--- src/rtl/ctrl_pkg.sv ---
// Shared decode/branch constants and the next-PC source selection rule
// used by branch_pc_unit.
package ctrl_pkg;

    localparam logic [4:0] OP_BEQ  = 5'b10000;
    localparam logic [4:0] OP_BGT  = 5'b10001;
    localparam logic [4:0] OP_B    = 5'b10010;
    localparam logic [4:0] OP_CALL = 5'b10011;
    localparam logic [4:0] OP_RET  = 5'b10100;
    localparam logic [4:0] ALU_CMP = 5'b01101;

    typedef enum logic [1:0] {
        SEQ,
        TARGET,
        RAS,
        RA_IN
    } pc_src_e;

    // Ret outranks every branch; a call only pushes when it is not also a ret.
    function automatic pc_src_e select_src(
        input logic isret,
        input logic isubranch,
        input logic isbeq,
        input logic isbgt,
        input logic flag_e,
        input logic flag_gt,
        input logic ras_empty
    );
        if (isret)
            return ras_empty ? RA_IN : RAS;
        if (isubranch)
            return TARGET;
        if ((isbeq && flag_e) || (isbgt && flag_gt))
            return TARGET;
        return SEQ;
    endfunction

endpackage

--- src/rtl/branch_pc_unit_if.sv ---
// Decode/execute-side signal bundle of branch_pc_unit; the decoder side is
// the master, the PC unit the slave.
interface branch_pc_unit_if #(
    parameter int ADDR_W = 32
);
    logic              valid;
    logic              stall;
    logic              iscmp;
    logic              isbeq;
    logic              isbgt;
    logic              isubranch;
    logic              iscall;
    logic              isret;
    logic              cmp_eq;
    logic              cmp_gt;
    logic [ADDR_W-1:0] branch_target;
    logic [ADDR_W-1:0] ra_in;

    logic [ADDR_W-1:0] pc;
    logic [ADDR_W-1:0] link_pc;
    logic              taken;
    logic              flag_e;
    logic              flag_gt;
    logic              ras_empty;
    logic              ras_overflow;
    logic              ras_underflow;

    modport master (
        output valid, stall, iscmp, isbeq, isbgt, isubranch, iscall, isret,
               cmp_eq, cmp_gt, branch_target, ra_in,
        input  pc, link_pc, taken, flag_e, flag_gt,
               ras_empty, ras_overflow, ras_underflow
    );

    modport slave (
        input  valid, stall, iscmp, isbeq, isbgt, isubranch, iscall, isret,
               cmp_eq, cmp_gt, branch_target, ra_in,
        output pc, link_pc, taken, flag_e, flag_gt,
               ras_empty, ras_overflow, ras_underflow
    );

endinterface

--- src/rtl/branch_pc_unit_ras_stack.sv ---
// Circular return-address stack: a push when full overwrites the oldest
// entry and sets a sticky overflow flag; a pop when empty is ignored.
module ras_stack #(
    parameter int ADDR_W    = 32,
    parameter int RAS_DEPTH = 8
) (
    input  logic              clk,
    input  logic              rst,
    input  logic              push,
    input  logic              pop,
    input  logic [ADDR_W-1:0] push_data,
    output logic [ADDR_W-1:0] top,
    output logic              empty,
    output logic              full,
    output logic              overflow
);

    localparam int PTR_W = $clog2(RAS_DEPTH);
    localparam int CNT_W = PTR_W + 1;
    localparam logic [CNT_W-1:0] DEPTH_CNT = CNT_W'(RAS_DEPTH);

    logic [ADDR_W-1:0] mem [RAS_DEPTH];
    logic [PTR_W-1:0]  ptr;    // next slot to write; top lives at ptr - 1
    logic [CNT_W-1:0]  count;

    assign top   = mem[ptr - PTR_W'(1)];
    assign empty = (count == '0);
    assign full  = (count == DEPTH_CNT);

    // NOTE: the storage array has no reset; count alone decides validity,
    // which keeps the array a plain RAM without a reset fan-out.
    always_ff @(posedge clk) begin
        if (push)
            mem[ptr] <= push_data;
    end

    // NOTE: state registers use non-blocking assignments so every flop
    // samples the pre-edge values regardless of statement order.
    always_ff @(posedge clk or posedge rst) begin
        if (rst) begin
            ptr      <= '0;
            count    <= '0;
            overflow <= 1'b0;
        end else if (push) begin
            ptr <= ptr + PTR_W'(1);
            if (full)
                overflow <= 1'b1;
            else
                count <= count + CNT_W'(1);
        end else if (pop && !empty) begin
            ptr   <= ptr - PTR_W'(1);
            count <= count - CNT_W'(1);
        end
    end

endmodule

--- src/rtl/branch_pc_unit.sv ---
// Architectural PC, compare flags and next-fetch-address priority mux,
// with a hardware return-address stack for call/ret.
module branch_pc_unit
    import ctrl_pkg::*;
#(
    parameter int                ADDR_W    = 32,
    parameter int                RAS_DEPTH = 8,
    parameter logic [ADDR_W-1:0] RESET_PC  = '0
) (
    input  logic             clk,
    input  logic             rst,
    branch_pc_unit_if.slave  bus
);

    logic [ADDR_W-1:0] pc;
    logic [ADDR_W-1:0] link_pc;
    logic [ADDR_W-1:0] next_pc;
    logic [ADDR_W-1:0] ras_top;
    logic              flag_e;
    logic              flag_gt;
    logic              taken;
    logic              ras_underflow;
    logic              ras_empty;
    logic              ras_full;
    logic              ras_overflow;
    logic              accept;
    logic              ras_push;
    logic              ras_pop;
    pc_src_e           pc_src;

    assign accept  = bus.valid && !bus.stall;
    assign link_pc = pc + ADDR_W'(4);

    assign pc_src   = select_src(bus.isret, bus.isubranch, bus.isbeq, bus.isbgt,
                                 flag_e, flag_gt, ras_empty);
    assign ras_push = accept && !bus.isret && bus.isubranch && bus.iscall;
    assign ras_pop  = accept && bus.isret && !ras_empty;

    // NOTE: every combinational output gets a default first so no path
    // through the block leaves it unassigned and infers a latch.
    always_comb begin
        next_pc = link_pc;
        case (pc_src)
            TARGET:  next_pc = bus.branch_target;
            RAS:     next_pc = ras_top;
            RA_IN:   next_pc = bus.ra_in;
            default: next_pc = link_pc;
        endcase
    end

    always_ff @(posedge clk or posedge rst) begin
        if (rst) begin
            pc            <= RESET_PC;
            flag_e        <= 1'b0;
            flag_gt       <= 1'b0;
            taken         <= 1'b0;
            ras_underflow <= 1'b0;
        end else if (accept) begin
            pc            <= next_pc;
            taken         <= (pc_src != SEQ);
            ras_underflow <= (pc_src == RA_IN);
            // Branches in this same cycle still see the old flags.
            if (bus.iscmp) begin
                flag_e  <= bus.cmp_eq;
                flag_gt <= bus.cmp_gt;
            end
        end else begin
            taken         <= 1'b0;
            ras_underflow <= 1'b0;
        end
    end

    ras_stack #(
        .ADDR_W    (ADDR_W),
        .RAS_DEPTH (RAS_DEPTH)
    ) u_ras (
        .clk       (clk),
        .rst       (rst),
        .push      (ras_push),
        .pop       (ras_pop),
        .push_data (link_pc),
        .top       (ras_top),
        .empty     (ras_empty),
        .full      (ras_full),
        .overflow  (ras_overflow)
    );

    always_comb begin
        assert (!(ras_full && ras_empty));
    end

    assign bus.pc            = pc;
    assign bus.link_pc       = link_pc;
    assign bus.taken         = taken;
    assign bus.flag_e        = flag_e;
    assign bus.flag_gt       = flag_gt;
    assign bus.ras_empty     = ras_empty;
    assign bus.ras_overflow  = ras_overflow;
    assign bus.ras_underflow = ras_underflow;

endmodule

--- src/flat_wrapper.sv ---
// flat-port wrapper written by rule: the top's interface ports become plain ports
module branch_pc_unit_flat import ctrl_pkg::*;
#(
    parameter int                ADDR_W    = 32,
    parameter int                RAS_DEPTH = 8,
    parameter logic [ADDR_W-1:0] RESET_PC  = '0
)
  (clk, rst, bus_valid, bus_stall, bus_iscmp, bus_isbeq, bus_isbgt, bus_isubranch, bus_iscall, bus_isret, bus_cmp_eq, bus_cmp_gt, bus_branch_target, bus_ra_in, bus_pc, bus_link_pc, bus_taken, bus_flag_e, bus_flag_gt, bus_ras_empty, bus_ras_overflow, bus_ras_underflow);
  branch_pc_unit_if #(.ADDR_W(ADDR_W)) bus_i ();
  input  logic clk;
  input  logic rst;
  input wire logic [$bits(bus_i.valid)-1:0] bus_valid;
  input wire logic [$bits(bus_i.stall)-1:0] bus_stall;
  input wire logic [$bits(bus_i.iscmp)-1:0] bus_iscmp;
  input wire logic [$bits(bus_i.isbeq)-1:0] bus_isbeq;
  input wire logic [$bits(bus_i.isbgt)-1:0] bus_isbgt;
  input wire logic [$bits(bus_i.isubranch)-1:0] bus_isubranch;
  input wire logic [$bits(bus_i.iscall)-1:0] bus_iscall;
  input wire logic [$bits(bus_i.isret)-1:0] bus_isret;
  input wire logic [$bits(bus_i.cmp_eq)-1:0] bus_cmp_eq;
  input wire logic [$bits(bus_i.cmp_gt)-1:0] bus_cmp_gt;
  input wire logic [$bits(bus_i.branch_target)-1:0] bus_branch_target;
  input wire logic [$bits(bus_i.ra_in)-1:0] bus_ra_in;
  output wire logic [$bits(bus_i.pc)-1:0] bus_pc;
  output wire logic [$bits(bus_i.link_pc)-1:0] bus_link_pc;
  output wire logic [$bits(bus_i.taken)-1:0] bus_taken;
  output wire logic [$bits(bus_i.flag_e)-1:0] bus_flag_e;
  output wire logic [$bits(bus_i.flag_gt)-1:0] bus_flag_gt;
  output wire logic [$bits(bus_i.ras_empty)-1:0] bus_ras_empty;
  output wire logic [$bits(bus_i.ras_overflow)-1:0] bus_ras_overflow;
  output wire logic [$bits(bus_i.ras_underflow)-1:0] bus_ras_underflow;
  assign bus_i.valid = bus_valid;
  assign bus_i.stall = bus_stall;
  assign bus_i.iscmp = bus_iscmp;
  assign bus_i.isbeq = bus_isbeq;
  assign bus_i.isbgt = bus_isbgt;
  assign bus_i.isubranch = bus_isubranch;
  assign bus_i.iscall = bus_iscall;
  assign bus_i.isret = bus_isret;
  assign bus_i.cmp_eq = bus_cmp_eq;
  assign bus_i.cmp_gt = bus_cmp_gt;
  assign bus_i.branch_target = bus_branch_target;
  assign bus_i.ra_in = bus_ra_in;
  assign bus_pc = bus_i.pc;
  assign bus_link_pc = bus_i.link_pc;
  assign bus_taken = bus_i.taken;
  assign bus_flag_e = bus_i.flag_e;
  assign bus_flag_gt = bus_i.flag_gt;
  assign bus_ras_empty = bus_i.ras_empty;
  assign bus_ras_overflow = bus_i.ras_overflow;
  assign bus_ras_underflow = bus_i.ras_underflow;
  branch_pc_unit #(.ADDR_W(ADDR_W), .RAS_DEPTH(RAS_DEPTH), .RESET_PC(RESET_PC)) u_core (.clk(clk), .rst(rst), .bus(bus_i));
endmodule
--- config.mk ---
export PLATFORM = asap7
export DESIGN_NAME = branch_pc_unit_flat
export DESIGN_NICKNAME = d
export VERILOG_FILES = /design/src/rtl/ctrl_pkg.sv /design/src/rtl/branch_pc_unit_if.sv /design/src/rtl/branch_pc_unit_ras_stack.sv /design/src/rtl/branch_pc_unit.sv /design/src/flat_wrapper.sv
export SDC_FILE = /design/constraint.sdc
export NUM_CORES = 1
export LEC_CHECK = 0
export BUFFER_PORTS_ARGS = -buffer_cell BUFx2_ASAP7_75t_R
export CAP_MARGIN = 40
export CORE_UTILIZATION = 57
export CORNER = TC
export CTS_CLUSTER_DIAMETER = 20
export DETAILED_ROUTE_END_ITERATION = 6
export GPL_ROUTABILITY_DRIVEN = 0
export PLACE_DENSITY = 0.81
export SLEW_MARGIN = 20
export SYNTH_ARGS = -nofsm -noshare
export SYNTH_HDL_FRONTEND = slang
export SYNTH_SLANG_ARGS = --single-unit
--- constraint.sdc ---
# times in ps, capacitances in fF
create_clock -name clk -period 590 [get_ports clk]
set_input_delay 118 -clock clk [delete_from_list [all_inputs] [get_ports clk]]
set_output_delay 118 -clock clk [all_outputs]
set_load 1 [all_outputs]
# Word level (Yosys, flattened, before mapping)
# Memories as Yosys holds them, arrays and structs flattened.
# Cells that the tools add are included.
[classes]
reduce_logical = 19
eq_ne = 5
addsub = 5
n_mux = 23
[op_table]
columns = ["cell", "n"]
rows = [
  ["one-hot mux 32 bit (3 select lines)", 1],
  ["adder 32 x 3 -> 32 bit (second input constant)", 1],
  ["two-way mux 2 bit", 6],
  ["two-way mux 4 bit", 3],
  ["two-way mux 1 bit", 11],
  ["logical AND 1 bit", 9],
  ["two-way mux 3 bit", 2],
  ["AND reduction 2 bit", 3],
  ["adder 4 x 1 -> 4 bit (second input constant)", 1],
  ["== test 2 bit (second input constant)", 2],
  ["== test 4 bit (second input constant)", 1],
  ["zero test 4 bit", 1],
  ["nonzero test 2 bit", 2],
  ["subtractor 4 x 1 -> 4 bit (second input constant)", 1],
  ["adder 3 x 1 -> 3 bit (second input constant)", 1],
  ["zero test 1 bit", 3],
  ["subtractor 3 x 1 -> 3 bit (second input constant)", 1],
  ["== test 2 x 1 -> 1 bit (second input constant)", 1],
  ["!= test 2 bit (second input constant)", 1],
  ["logical OR 1 bit", 1],
]
[word_totals]
word_cells = 61
regBits = 44
ram_bits = 256
inputBits = 76
output_inout_bits = 70
mem_count = 1
[memory_table]
columns = ["name", "words", "word_bits", "read_ports", "rd_ports_with_merged_regs", "write_ports", "line", "text"]
rows = [
  ["u_core.u_ras.mem", 8, 32, 1, 0, 1, "branch_pc_unit_ras_stack.sv:22", "logic [ADDR_W-1:0] mem [RAS_DEPTH];"],
]

# Longest topological paths before layout
# Gate-level depths: netlist (run 1).
[logic_depth]
depth_word = 10
ltp_mapped = 9
mapped_depth_nobuf = 7

# By module
# From an unflattened synthesis (run 1), not the netlist that was laid out.
[unflattened]
cells_unflattened = 1821
hier_area_um2 = 230.262
[modules_own_cells]
columns = ["module", "cells_per_inst", "area_each_um2", "seq_area_each_um2", "n_inst"]
rows = [
  ["ras_stack", 1418, 180.617, 77.682, 1],
  ["branch_pc_unit", 403, 49.645, 13.647, 1],
]

# Least setup slack after synthesis (run 1)
# OpenSTA, ideal clock, no wires.
[synth_path]
kind = "register to output"
startpoint = "register u_core.pc[3] (netlist: u_core.bus.pc[3])"
endpoint = "output bus_link_pc[29]"
t_required_ps = 472.0
arrival_ps = 321.9
slack_ps = 150.1
path_stages_with_launch = 7
path_buffers = 1
path_cell_list = "DFFASRHQNx1 > OR5x1 > OR5x1 > BUFx2 > OR4x1 > NOR2x1 > XNOR2x2"
[synth_via]
elab_chain_cells = 1
[synth_lines]
columns = ["element", "line", "text"]
rows = [
  ["start: declaration", "branch_pc_unit.sv:15", "logic [ADDR_W-1:0] pc;"],
  ["start signal: assignment", "branch_pc_unit.sv:59", "pc <= next_pc;"],
  ["adder 32 x 3 -> 32 bit", "branch_pc_unit.sv:32", "assign link_pc = pc + ADDR_W'(4);"],
  ["end: declaration", "flat_wrapper.sv:25", "output wire logic [$bits(bus_i.link_pc)-1:0] bus_link_pc;"],
]
# Every way passes these cells.

# Worst setup path after layout (run 1)
[layout_path]
startpoint = "register u_core.pc[3] (netlist: u_core.bus.pc[3])"
endpoint = "output bus_link_pc[20]"
# The elaborated chain is that of the path after synthesis.

==> results of run 1 <==
-- metrics by stage --
stage               std cells  cell area, um2
CTS                      2005             238
floorplan                1756             220
finish                   2009             239
global route             2009             239
global placement         1940             228
detailed placement       1941             228
-- area by class of cell --
class / instances / area [um2] / area share [%]
Clock buffer: 64 / 9.39 / 3.93
Sequential cell: 300 / 91.3 / 38.2
Inverter: 173 / 7.61 / 3.18
Tap cell: 144 / 4.20 / 1.76
Timing Repair Buffer: 181 / 15.5 / 6.48
Multi-Input combinational cell: 1103 / 109 / 45.7
Tie cell: 44 / 1.92 / 0.805
-- power groups by stage --
| stage | sequential (mW) | combinational, mW | clock (mW) |
|---|---|---|---|
| after floorplan | 1.23 | 1.26 | 0 |
| after global placement | 1.25 | 1.45 | 0 |
| after detailed placement | 1.25 | 1.47 | 0 |
| after CTS | 1.24 | 1.48 | 0.507 |
| after global routing | 1.25 | 1.57 | 0.526 |
| final | 1.24 | 1.50 | 0.506 |
-- kinds of logic (layout without fill, tap and decap cells) --
group                    count (synthesis)  after routing  synth area share, %
adder cells (fa/ha/maj)                  1              1               0.0937
XOR/XNOR                                32             32                 2.36
other                                    1             44               0.0201
AND/OR/NAND/NOR                        502            502                 20.5
buffers and inverters                  309            418                 8.03
AO/OA/AOI/OAI                          568            568                 27.1
flip-flops                             300            300                 41.9
-- cell usage in the layout (no fill, tap or decap), types with 11 or more instances in the layout --
master | synthesis | layout
AO21x1 | 209 | 209
TIEHIx1 | 1 | 44
NOR2x1 | 112 | 111
AND2x2 | 39 | 39
BUFx2 | 136 | 154
NAND2x1 | 214 | 214
OAI21x1 | 13 | 13
DFFHQNx1 | 256 | 256
AND3x1 | 32 | 32
BUFx3 | 0 | 19
BUFx6f | 0 | 12
BUFx8 | 0 | 35
AO221x1 | 34 | 34
XNOR2x2 | 31 | 31
BUFx4f | 0 | 11
INVx1 | 172 | 170
OR4x1 | 19 | 19
OA211x2 | 118 | 118
AO32x1 | 18 | 18
OR3x1 | 59 | 58
OR2x2 | 14 | 14
DFFASRHQNx1 | 44 | 44
OA21x2 | 166 | 166
-- worst max-delay path, stage by stage, from the launching register on --
cell         delay (ps)
DFFASRHQNx1          71
OR5x1                59
OR5x1                64
BUFx5                43
OR3x1                46
XNOR2x2              49
BUFx2                28
-- how the worst max path moves through the flow --
stage / start / to / slack [ps] / cells after the start
3_3_place_gp: bus_isret / u_core.u_ras.mem[7][13]$_DFFE_PP_ / 96 / 8
6_report: u_core.bus.pc[3]$_DFFE_PP0P_ / bus_link_pc[20] / 13 / 6
3_5_place_dp: bus_isret / u_core.u_ras.mem[7][13]$_DFFE_PP_ / 88 / 9
4_1_cts: u_core.bus.pc[3]$_DFFE_PP0P_ / bus_link_pc[26] / 2 / 7
2_1_floorplan: u_core.bus.pc[3]$_DFFE_PP0P_ / bus_link_pc[29] / 150 / 6
5_1_grt: u_core.bus.pc[3]$_DFFE_PP0P_ / bus_link_pc[20] / 0.6 / 6
-- state kept, by name, summed over array words and instances, names as in the netlist --
name,cells
u_core.bus.flag_gt,1
u_core.bus.pc,32
u_core.bus.flag_e,1
u_core.u_ras.mem,256
u_core.bus.taken,1
u_core.bus.ras_underflow,1
u_core.u_ras.count,4
u_core.u_ras.overflow,1
u_core.u_ras.ptr,3
-- per-layer routing --
metal | share of wire [%] | vias to the layer above
M5 | 1.8 | 2
M1 | - | 6019
M2 | 35 | 8796
M6 | 0.020 | 0
M4 | 17 | 118
M3 | 46 | 1282
M7 | 0 | -
-- what timing repair did --
| action | CTS | global route |
|---|---|---|
| gates resized for setup | 0 | 5 |
| hold buffers | 0 | 0 |
| endpoints found under the setup margin | 0 | 7 |
==> impl_metrics.py, run 1 <==
metrics = {
    "status": {
        "status": "complete, no violations",
    },
    "power": {
        "p_per_area_nw_per_um2": 13600,
        "power.leakage_nw": 204,
        "p_int_mw": 2.13,
        "ir_drop_mv": 4.75,
        "power.share.sequential_pct": 38.1,
        "p_comb_share_pct": 46.3,
        "swShare_pct": 34.5,
        "switchingPower_mw": 1.12,
        "total_power_mw": 3.25,
        "clockPowerShare_pct": 15.6,
    },
    "timing": {
        "fin_setup_tns_ps": 0,
        "relSlewSlack_pct": 32.4,
        "drv_slew": 0,
        "whs_ps": 61.2,
        "final.setup_skew_ps": 7.98,
        "layout_setup_ws_ps": 13.4,
        "rsz0062_at_grt": "no",
        "min_period_ps": 577,
        "fin_crit_sh_pct": 97.7,
        "setup_viol": 0,
        "tightestPinTransition_ps": 216,
        "hold_violations": 0,
        "max_freq_ghz": 1.73,
    },
    "route": {
        "firstDrtPassIters": 4,
        "m2Wirelength_um": 1780,
        "finalWirelength_um": 5040,
        "antenna_left": 0,
        "drc_errors": 0,
        "route.vias.total": 16200,
        "m4_length_um": 867,
        "avgRoutedWirePerCell_um": 2.51,
        "dr_wl_m3_um": 2300,
        "viasPerCell": 8.07,
        "first_iter_violations": 425,
    },
    "synth": {
        "ys_ff_latch": 300,
        "postSynthAreaPerCell_um2": 0.127,
        "yosysWarnings": 1,
        "synth_top_area_share_pct": 34.3,
        "synth_top_flop_cell": "DFFHQNx1",
        "yosysTopAreaCell": "DFFHQNx1",
        "yosysSeqAreaShare_pct": 41.9,
        "synth_most_common_cell": "DFFHQNx1",
        "syn_inst": 1713,
        "syn_area_um2": 218,
        "netlist_top_cells_count": "DFFHQNx1 (256), NAND2x1 (214), AO21x1 (209)",
        "ys_top_cells_by_area": "DFFHQNx1 (34%), NAND2x1 (8.6%), AO21x1 (8.4%), OA21x2 (7.8%), DFFASRHQNx1 (7.7%)",
        "ys_types": 30,
        "ys_async_sr_fraction_pct": 14.7,
    },
    "global_routing": {
        "use_m4_pct": 4.54,
        "grt_max_degree": 184,
        "grt_pass1_wl_um": 7690,
        "grt_pass1_vias": 14400,
        "m3_usage_pct": 24.9,
        "busiest_layer": "M2",
        "grt_usage_pct": 12.9,
        "m2_usage_pct": 31.9,
        "grt_overflow": 0,
    },
    "finish": {
        "antennaDiodeCount": 0,
        "fillers": 1892,
        "fin_util_pct": 63.1,
        "final_nets": 1916,
        "final_layout_size_suffix_gt1_share_pct": 33.6,
        "syn_to_final_growth_pct": 9.77,
    },
    "die": {
        "die_h_um": 21.6,
        "core-area_um2": 379,
        "die_x_um": 21.6,
        "fp-row-count": 72,
        "die_area_um2": 464,
        "start_util_pct": 57.5,
        "io_pins": 146,
    },
    "cts": {
        "clock_sinks": 300,
        "cts_made_buffers": 36,
        "cts_tree": "built",
        "cts_root_buf": "BUFx4",
        "path_clk_slew_ps": 16,
        "clock_latency_ps": 96,
        "cts_buffer_depth": 3,
        "cts_setup_buffers": 0,
        "htreeDepth": 2,
    },
    "setup_path": {
        "end_kind": "output port",
        "crit_arrival_ps": 459,
        "cp-start-kind": "flip-flop",
        "r2r_cells": 6,
        "reg2reg_setup_slack_ps": 155,
        "worstSetupPathType": "reg2out",
        "r2r_end": "u_core.u_ras.mem[2][12]$_DFFE_PP_",
        "cp_max_fo": 18,
        "critPathRequiredTime_ps": 472,
        "r2r_start": "u_core.u_ras.ptr[1]$_DFFE_PP0P_",
    },
    "placed_design": {
        "dp_hpwl_um": 3290,
        "port_buffers": 145,
        "place_ws_ps": 87.6,
    },
    "hold_path": {
        "hp-class": "in2async",
    },
    "flow_run": {
        "cap_viol_max_count": 0,
    },
}
Note: power is estimated with default switching activity, not from simulation.
==> run 2: changes to the inputs <==
--- a/config.mk
+++ b/config.mk
@@ -7,12 +7,12 @@
 export LEC_CHECK = 0
 export BUFFER_PORTS_ARGS = -buffer_cell BUFx2_ASAP7_75t_R
 export CAP_MARGIN = 40
-export CORE_UTILIZATION = 57
+export CORE_UTILIZATION = 65
 export CORNER = TC
 export CTS_CLUSTER_DIAMETER = 20
 export DETAILED_ROUTE_END_ITERATION = 6
 export GPL_ROUTABILITY_DRIVEN = 0
-export PLACE_DENSITY = 0.81
+export PLACE_DENSITY = 0.91
 export SLEW_MARGIN = 20
 export SYNTH_ARGS = -nofsm -noshare
 export SYNTH_HDL_FRONTEND = slang
==> run 2 against run 1 <==
Effect of this change: sequential power hardly changed; first-iteration DRC count is 12% higher; critical path type unchanged; utilization is 8.9 points higher; flip-flop and latch count stayed put; power is 0.26% lower; setup slack worse by 4.4 ps; sequential share of layout area is 0.21 points higher; cell area is 0.55% lower; hold slack worse by 2.8 ps.
==> impl_metrics.py, run 2 (synthesized netlist as in run 1, its figures left out) <==
metrics = {
    "status": {
        "status": "complete, no violations",
    },
    "global_routing": {
        "grt_pass1_vias": 14600,
        "grt_max_degree": 122,
        "grt_usage_pct": 14.2,
        "grt_pass1_wl_um": 7550,
        "grt_overflow": 0,
    },
    "power": {
        "p_per_area_nw_per_um2": 13600,
        "power.leakage_nw": 201,
        "ir_drop_mv": 5.13,
    },
    "route": {
        "dr_wl_m3_um": 2230,
        "avgRoutedWirePerCell_um": 2.46,
        "first_iter_violations": 474,
        "drc_errors": 0,
        "viasPerCell": 8.13,
        "antenna_left": 0,
        "route.vias.total": 16300,
        "m2Wirelength_um": 1630,
        "top_layer": "M6",
        "firstDrtPassIters": 4,
        "finalWirelength_um": 4930,
        "m4_length_um": 955,
    },
    "timing": {
        "max_freq_ghz": 1.72,
        "fin_crit_sh_pct": 98.5,
        "drv_slew": 0,
        "layout_setup_ws_ps": 9.06,
        "relSlewSlack_pct": 12.8,
        "final.setup_skew_ps": 7.87,
        "min_period_ps": 581,
        "hold_violations": 0,
        "setup_viol": 0,
        "tightestPinTransition_ps": 279,
    },
    "finish": {
        "final_nets": 1917,
        "antennaDiodeCount": 0,
        "reg.largest.list": "u_core.u_ras.mem: 256 flops, u_core.bus.pc: 32 flops, u_core.u_ras.count: 4 flops",
        "finalNonFillerCells": 2002,
        "final_layout_size_suffix_gt1_share_pct": 33.7,
        "largest_reg_flops": 256,
        "syn_to_final_growth_pct": 9.16,
        "regMostFlops": "u_core.u_ras.mem",
        "final_common_cell": "DFFHQNx1",
        "layout_common_cells": "DFFHQNx1 (256), NAND2x1 (214), AO21x1 (209)",
    },
    "setup_path": {
        "reg2reg_setup_slack_ps": 146,
        "critPathSlowestCell": "OR5x2",
        "r2r_start": "u_core.u_ras.ptr[0]$_DFFE_PP0P_",
        "worstSetupStartpoint": "u_core.bus.pc[4]$_DFFE_PP0P_",
        "cp_top_family": "simple AND/OR/NAND/NOR gates",
        "crit_arrival_ps": 463,
        "path_cells": "OR5x1, OR5x2, BUFx4f, OR3x1, XNOR2x2, BUFx2",
        "critPathRequiredTime_ps": 472,
        "slowest_delay_ps": 74,
        "cp_max_fo": 15,
        "r2r_end": "u_core.bus.pc[0]$_DFFE_PP0P_",
        "crit_buf_inv": 2,
        "end_kind": "output port",
        "r2r_cells": 8,
        "cp-start-kind": "flip-flop",
        "worstSetupPathType": "reg2out",
    },
    "hold_path": {
        "holdPathStages": 2,
        "whs_endpoint": "u_core.bus.pc[25]$_DFFE_PP0P_",
        "hp-start": "bus_valid",
        "hp-class": "in2reg",
    },
    "cts": {
        "cts_tree": "built",
        "cts_buffer_depth": 3,
        "htreeDepth": 2,
        "clock_sinks": 300,
        "path_clk_slew_ps": 17,
        "postCtsHoldBufs": 0,
        "cts_root_buf": "BUFx4",
        "cts_made_buffers": 36,
        "clock_latency_ps": 97,
    },
    "die": {
        "die_x_um": 20.3,
        "io_pins": 146,
        "die_area_um2": 412,
        "die_h_um": 20.3,
        "fp-row-count": 67,
        "start_util_pct": 66.0,
        "core-area_um2": 330,
    },
    "placed_design": {
        "dp_hpwl_um": 3220,
        "port_buffers": 145,
        "dp_cells": 1933,
        "place_ws_ps": 93.8,
    },
    "flow_run": {
        "cap_viol_max_count": 0,
    },
}
-- run 2: cell count changes in the layout (fill, tap and decap cells not counted), sizes merged --
cell,change
INV,+3
-- run 2: worst max-delay path by stage --
stage	endpoint	slack [ps]	cells after the start
6_report	bus_link_pc[20]	9	6
5_1_grt	bus_link_pc[24]	-0.6	6
4_1_cts	bus_link_pc[26]	3	7
3_5_place_dp	bus_link_pc[26]	94	7
3_3_place_gp	bus_link_pc[26]	98	7
2_1_floorplan	bus_link_pc[29]	150	6
-- run 2: per-layer routing --
metal  GRT usage (%)  vias up
M1                 -     6023
M2              35.1     8608
M3              27.3     1515
M4              4.52      125
M5              2.31        2
M6                 0        0
M7                 0        -
-- run 2: worst register-to-register path, delay by kind of cell (launching register included) --
kind | cells | stage delay (ps)
DFF | 1 | 115
and+or+nand+nor | 3 | 86
buffers and inverters | 3 | 172
AOI/OAI and AO/OA | 2 | 65
-- run 2: through the flow --
stage / instance area (um2) / total power, mW / util (%) / hold WS (ps) / TNS (ps)
3_5_place_dp: 228 / 2.73 / 69.1 / 61.7 / 0
4_1_cts: 238 / 3.22 / 71.9 / 57.1 / 0
5_1_grt: 238 / 3.33 / 72.0 / 54.5 / -0.563
3_3_place_gp: 227 / 2.70 / 68.9 / 62.0 / 0
6_report: 238 / 3.24 / 72.0 / 58.4 / 0
2_1_floorplan: 220 / 2.49 / - / 53.8 / 0
-- run 2: repair_timing --
item / CTS / global route
resized for setup: 2 / 2
setup endpoints to repair: 8 / 10
pin swaps: 1 / 2
setup buffers: 1 / 2
-- run 2: area by class of cell --
type | instances | area, um2
clock buffers | 63 | 9.10
multi-input cells | 1103 | 109
inverters | 173 | 7.61
tie cells | 44 | 1.92
clock inverters | 3 | 0.262
well taps | 134 | 3.91
flip-flops and latches | 300 | 91.3
fillers | 1507 | 92.3
repair buffers | 182 | 14.5
-- run 2: power breakdown --
group | leakage [nW] | internal [mW] | switching [mW]
combinational | 125 | 0.775 | 0.721
sequential | 64.4 | 1.05 | 0.187
clock | 12.2 | 0.283 | 0.218
==> run 3: changes to the inputs <==
--- a/config.mk
+++ b/config.mk
@@ -5,6 +5,7 @@
 export SDC_FILE = /design/constraint.sdc
 export NUM_CORES = 1
 export LEC_CHECK = 0
+export ABC_AREA = 1
 export BUFFER_PORTS_ARGS = -buffer_cell BUFx2_ASAP7_75t_R
 export CAP_MARGIN = 40
 export CORE_UTILIZATION = 65
@@ -12,7 +13,7 @@
 export CTS_CLUSTER_DIAMETER = 20
 export DETAILED_ROUTE_END_ITERATION = 6
 export GPL_ROUTABILITY_DRIVEN = 0
-export PLACE_DENSITY = 0.91
+export PLACE_DENSITY = 0.9
 export SLEW_MARGIN = 20
 export SYNTH_ARGS = -nofsm -noshare
 export SYNTH_HDL_FRONTEND = slang
==> run 3 against run 2 <==
Effect of this change: first-iteration DRC count is 27% lower; clock skew shrank 0.39 ps; synthesized area grew 2.4%; clock power shrank 4.6%; flip-flop and latch count unchanged; critical path depth rose by 3; die area rose by 2.1%; count of clock-buffer cells in the layout decreased by 1; synthesized cell count down 3.7%.
==> impl_metrics.py, run 3 <==
metrics = {
    "timing": {
        "max_freq_ghz": 1.83,
        "min_period_ps": 546,
        "drv_slew": 0,
        "rsz0062_at_grt": "no",
        "final.setup_skew_ps": 7.49,
        "tightestPinTransition_ps": 231,
        "fin_crit_sh_pct": 92.6,
        "fin_setup_tns_ps": 0,
        "setup_viol": 0,
        "layout_setup_ws_ps": 43.6,
        "relSlewSlack_pct": 27.9,
        "hold_violations": 0,
    },
    "die": {
        "die_h_um": 20.5,
        "core-area_um2": 339,
        "die_x_um": 20.5,
        "fp-row-count": 68,
        "io_pins": 146,
        "start_util_pct": 65.8,
        "die_area_um2": 421,
    },
    "cts": {
        "htreeDepth": 2,
        "cts_resized": 0,
        "cts_root_buf": "BUFx4",
        "cts_made_buffers": 37,
        "cts_setup_buffers": 0,
        "postCtsHoldBufs": 0,
        "cts_buffer_depth": 3,
        "clock_sinks": 300,
        "clock_latency_ps": 96,
        "path_clk_slew_ps": 16,
        "cts_tree": "built",
    },
    "setup_path": {
        "path_cells": "BUFx3, NOR2x2, NAND2x1, NOR2x2, NAND3x2, OAI21x1, NAND2x2, INVx1, BUFx2",
        "crit_buf_inv": 3,
        "cp-start-kind": "flip-flop",
        "slowest_delay_ps": 54,
        "crit_arrival_ps": 428,
        "end_kind": "output port",
        "critPathRequiredTime_ps": 472,
        "cp_top_family": "simple AND/OR/NAND/NOR gates",
        "cp_max_fo": 14,
        "worstSetupPathType": "reg2out",
        "crit_top_cell": "NOR2x2",
        "critPathSlowestCell": "DFFASRHQNx1",
    },
    "synth": {
        "ys_types": 34,
        "yosysTopAreaCell": "DFFHQNx1",
        "synth_top_area_share_pct": 33.5,
        "postSynthAreaPerCell_um2": 0.135,
        "synth_most_common_cell": "NOR2x1",
        "yosysSeqAreaShare_pct": 40.9,
        "ys_top_cells_by_area": "DFFHQNx1 (33%), NOR2x1 (13%), AO21x1 (9.9%), DFFASRHQNx1 (7.5%), OAI22x1 (5.9%)",
        "synth_comb_area_leader": "compound AO/OA/AOI/OAI gates",
        "ys_ff_latch": 300,
        "syn_inst": 1649,
        "synth_top_flop_cell": "DFFHQNx1",
        "netlist_top_cells_count": "NOR2x1 (322), DFFHQNx1 (256), AO21x1 (253)",
        "yosysWarnings": 1,
        "synthXorXnorAreaFrac_pct": 1.94,
        "syn_area_um2": 223,
        "synth-adder-area-share_pct": 0.0915,
        "synth_compound_area_share_pct": 27.7,
        "ys_async_sr_fraction_pct": 14.7,
        "synth_simple_gate_area_share_pct": 23.4,
    },
    "power": {
        "total_power_mw": 3.35,
        "power.leakage_nw": 187,
        "p_per_area_nw_per_um2": 13800,
        "ir_drop_mv": 5.37,
    },
    "route": {
        "first_iter_violations": 345,
        "avgRoutedWirePerCell_um": 2.49,
        "route.vias.total": 15500,
        "antenna_left": 0,
        "firstDrtPassIters": 4,
        "viasPerCell": 7.95,
        "finalWirelength_um": 4860,
        "drc_errors": 0,
    },
    "finish": {
        "reg.largest.list": "u_core.u_ras.mem: 256 flops, u_core.bus.pc: 32 flops, u_core.u_ras.count: 4 flops",
        "final_common_cell": "NOR2x1",
        "final_nets": 1869,
        "final_layout_size_suffix_gt1_share_pct": 21.4,
        "regMostFlops": "u_core.u_ras.mem",
        "largest_reg_flops": 256,
        "antennaDiodeCount": 0,
        "fin_util_pct": 71.4,
        "syn_to_final_growth_pct": 8.61,
        "layout_common_cells": "NOR2x1 (322), DFFHQNx1 (256), AO21x1 (253)",
    },
    "placed_design": {
        "dp_hpwl_um": 3260,
        "port_buffers": 145,
        "place_ws_ps": 147,
    },
    "hold_path": {
        "hp-class": "in2reg",
    },
    "global_routing": {
        "grt_overflow": 0,
        "grt_max_degree": 64,
        "grt_usage_pct": 13.7,
        "grt_pass1_wl_um": 7540,
        "grt_pass1_vias": 14400,
    },
    "status": {
        "status": "complete, no violations",
    },
    "flow_run": {
        "cap_viol_max_count": 0,
    },
}
## run 3: worst paths after layout
path / startpoint / cells past startpoint / slack (ps) / to
worst max-delay path: u_core.bus.pc[2]$_DFFE_PP0P_ / 9 / 44 / bus_link_pc[29]
worst min-delay path: bus_ra_in[3] / 3 / 50 / u_core.bus.pc[3]$_DFFE_PP0P_
worst max register to register: u_core.u_ras.ptr[0]$_DFFE_PP0P_ / 7 / 156 / u_core.bus.pc[10]$_DFFE_PP0P_
worst min register to register: u_core.u_ras.mem[1][31]$_DFFE_PP_ / 1 / 54 / u_core.u_ras.mem[1][31]$_DFFE_PP_
max in group asynchronous: rst / 2 / 465 / u_core.bus.pc[20]$_DFFE_PP0P_
min in group asynchronous: rst / 2 / 70 / u_core.bus.flag_e$_DFFE_PP0P_
## run 3: per-stage QoR
stage / cell area [um2] / std cells / hold slack, ps
after floorplan: 225 / 1692 / 52.1
after global placement: 233 / 1889 / 53.6
after detailed placement: 233 / 1889 / 54.2
after CTS: 242 / 1952 / 48.6
after global routing: 242 / 1952 / 45.3
final: 242 / 1952 / 50.1
## run 3: worst min-delay path, delay by kind of cell
kind | cells | cell delay [ps]
AOI/OAI and AO/OA | 2 | 25
buffers and inverters | 1 | 15
## run 3: layout make-up
class / count / area [um2]
Clock buffer: 62 / 8.66
Clock inverter: 1 / 0.0729
Fill cell: 1593 / 96.8
Inverter: 92 / 4.18
Multi-Input combinational cell: 1142 / 118
Sequential cell: 300 / 91.3
Tap cell: 136 / 3.97
Tie cell: 44 / 1.92
Timing Repair Buffer: 175 / 13.7
## run 3: kinds of logic (layout without fill, tap and decap cells)
logic type                 Yosys count  count (layout)
adders and majority gates            1               1
AOI/OAI and AO/OA                  562             562
xor gates and xnor gates            27              27
other                                1              44
DFF                                300             300
buffers and inverters              206             330
and+or+nand+nor                    552             552
## run 3: where the power goes
part	leakage (nW)	switching, mW	total, mW	internal [mW]
combinational	111	0.871	1.57	0.703
clock	11.2	0.212	0.479	0.267
sequential	64.5	0.248	1.30	1.05
total	187	1.33	3.35	2.02
## run 3: layer usage
| metal | up-vias | routed length (um) | GRT usage (%) |
|---|---|---|---|
| M2 | 8310 | 1650 | 32.3 |
| M1 | 5765 | - | - |
| M7 | - | 0 | 0 |
| M6 | 0 | 1 | 0 |
| M5 | 2 | 162 | 3.15 |
| M4 | 182 | 710 | 3.62 |
| M3 | 1264 | 2340 | 27.6 |
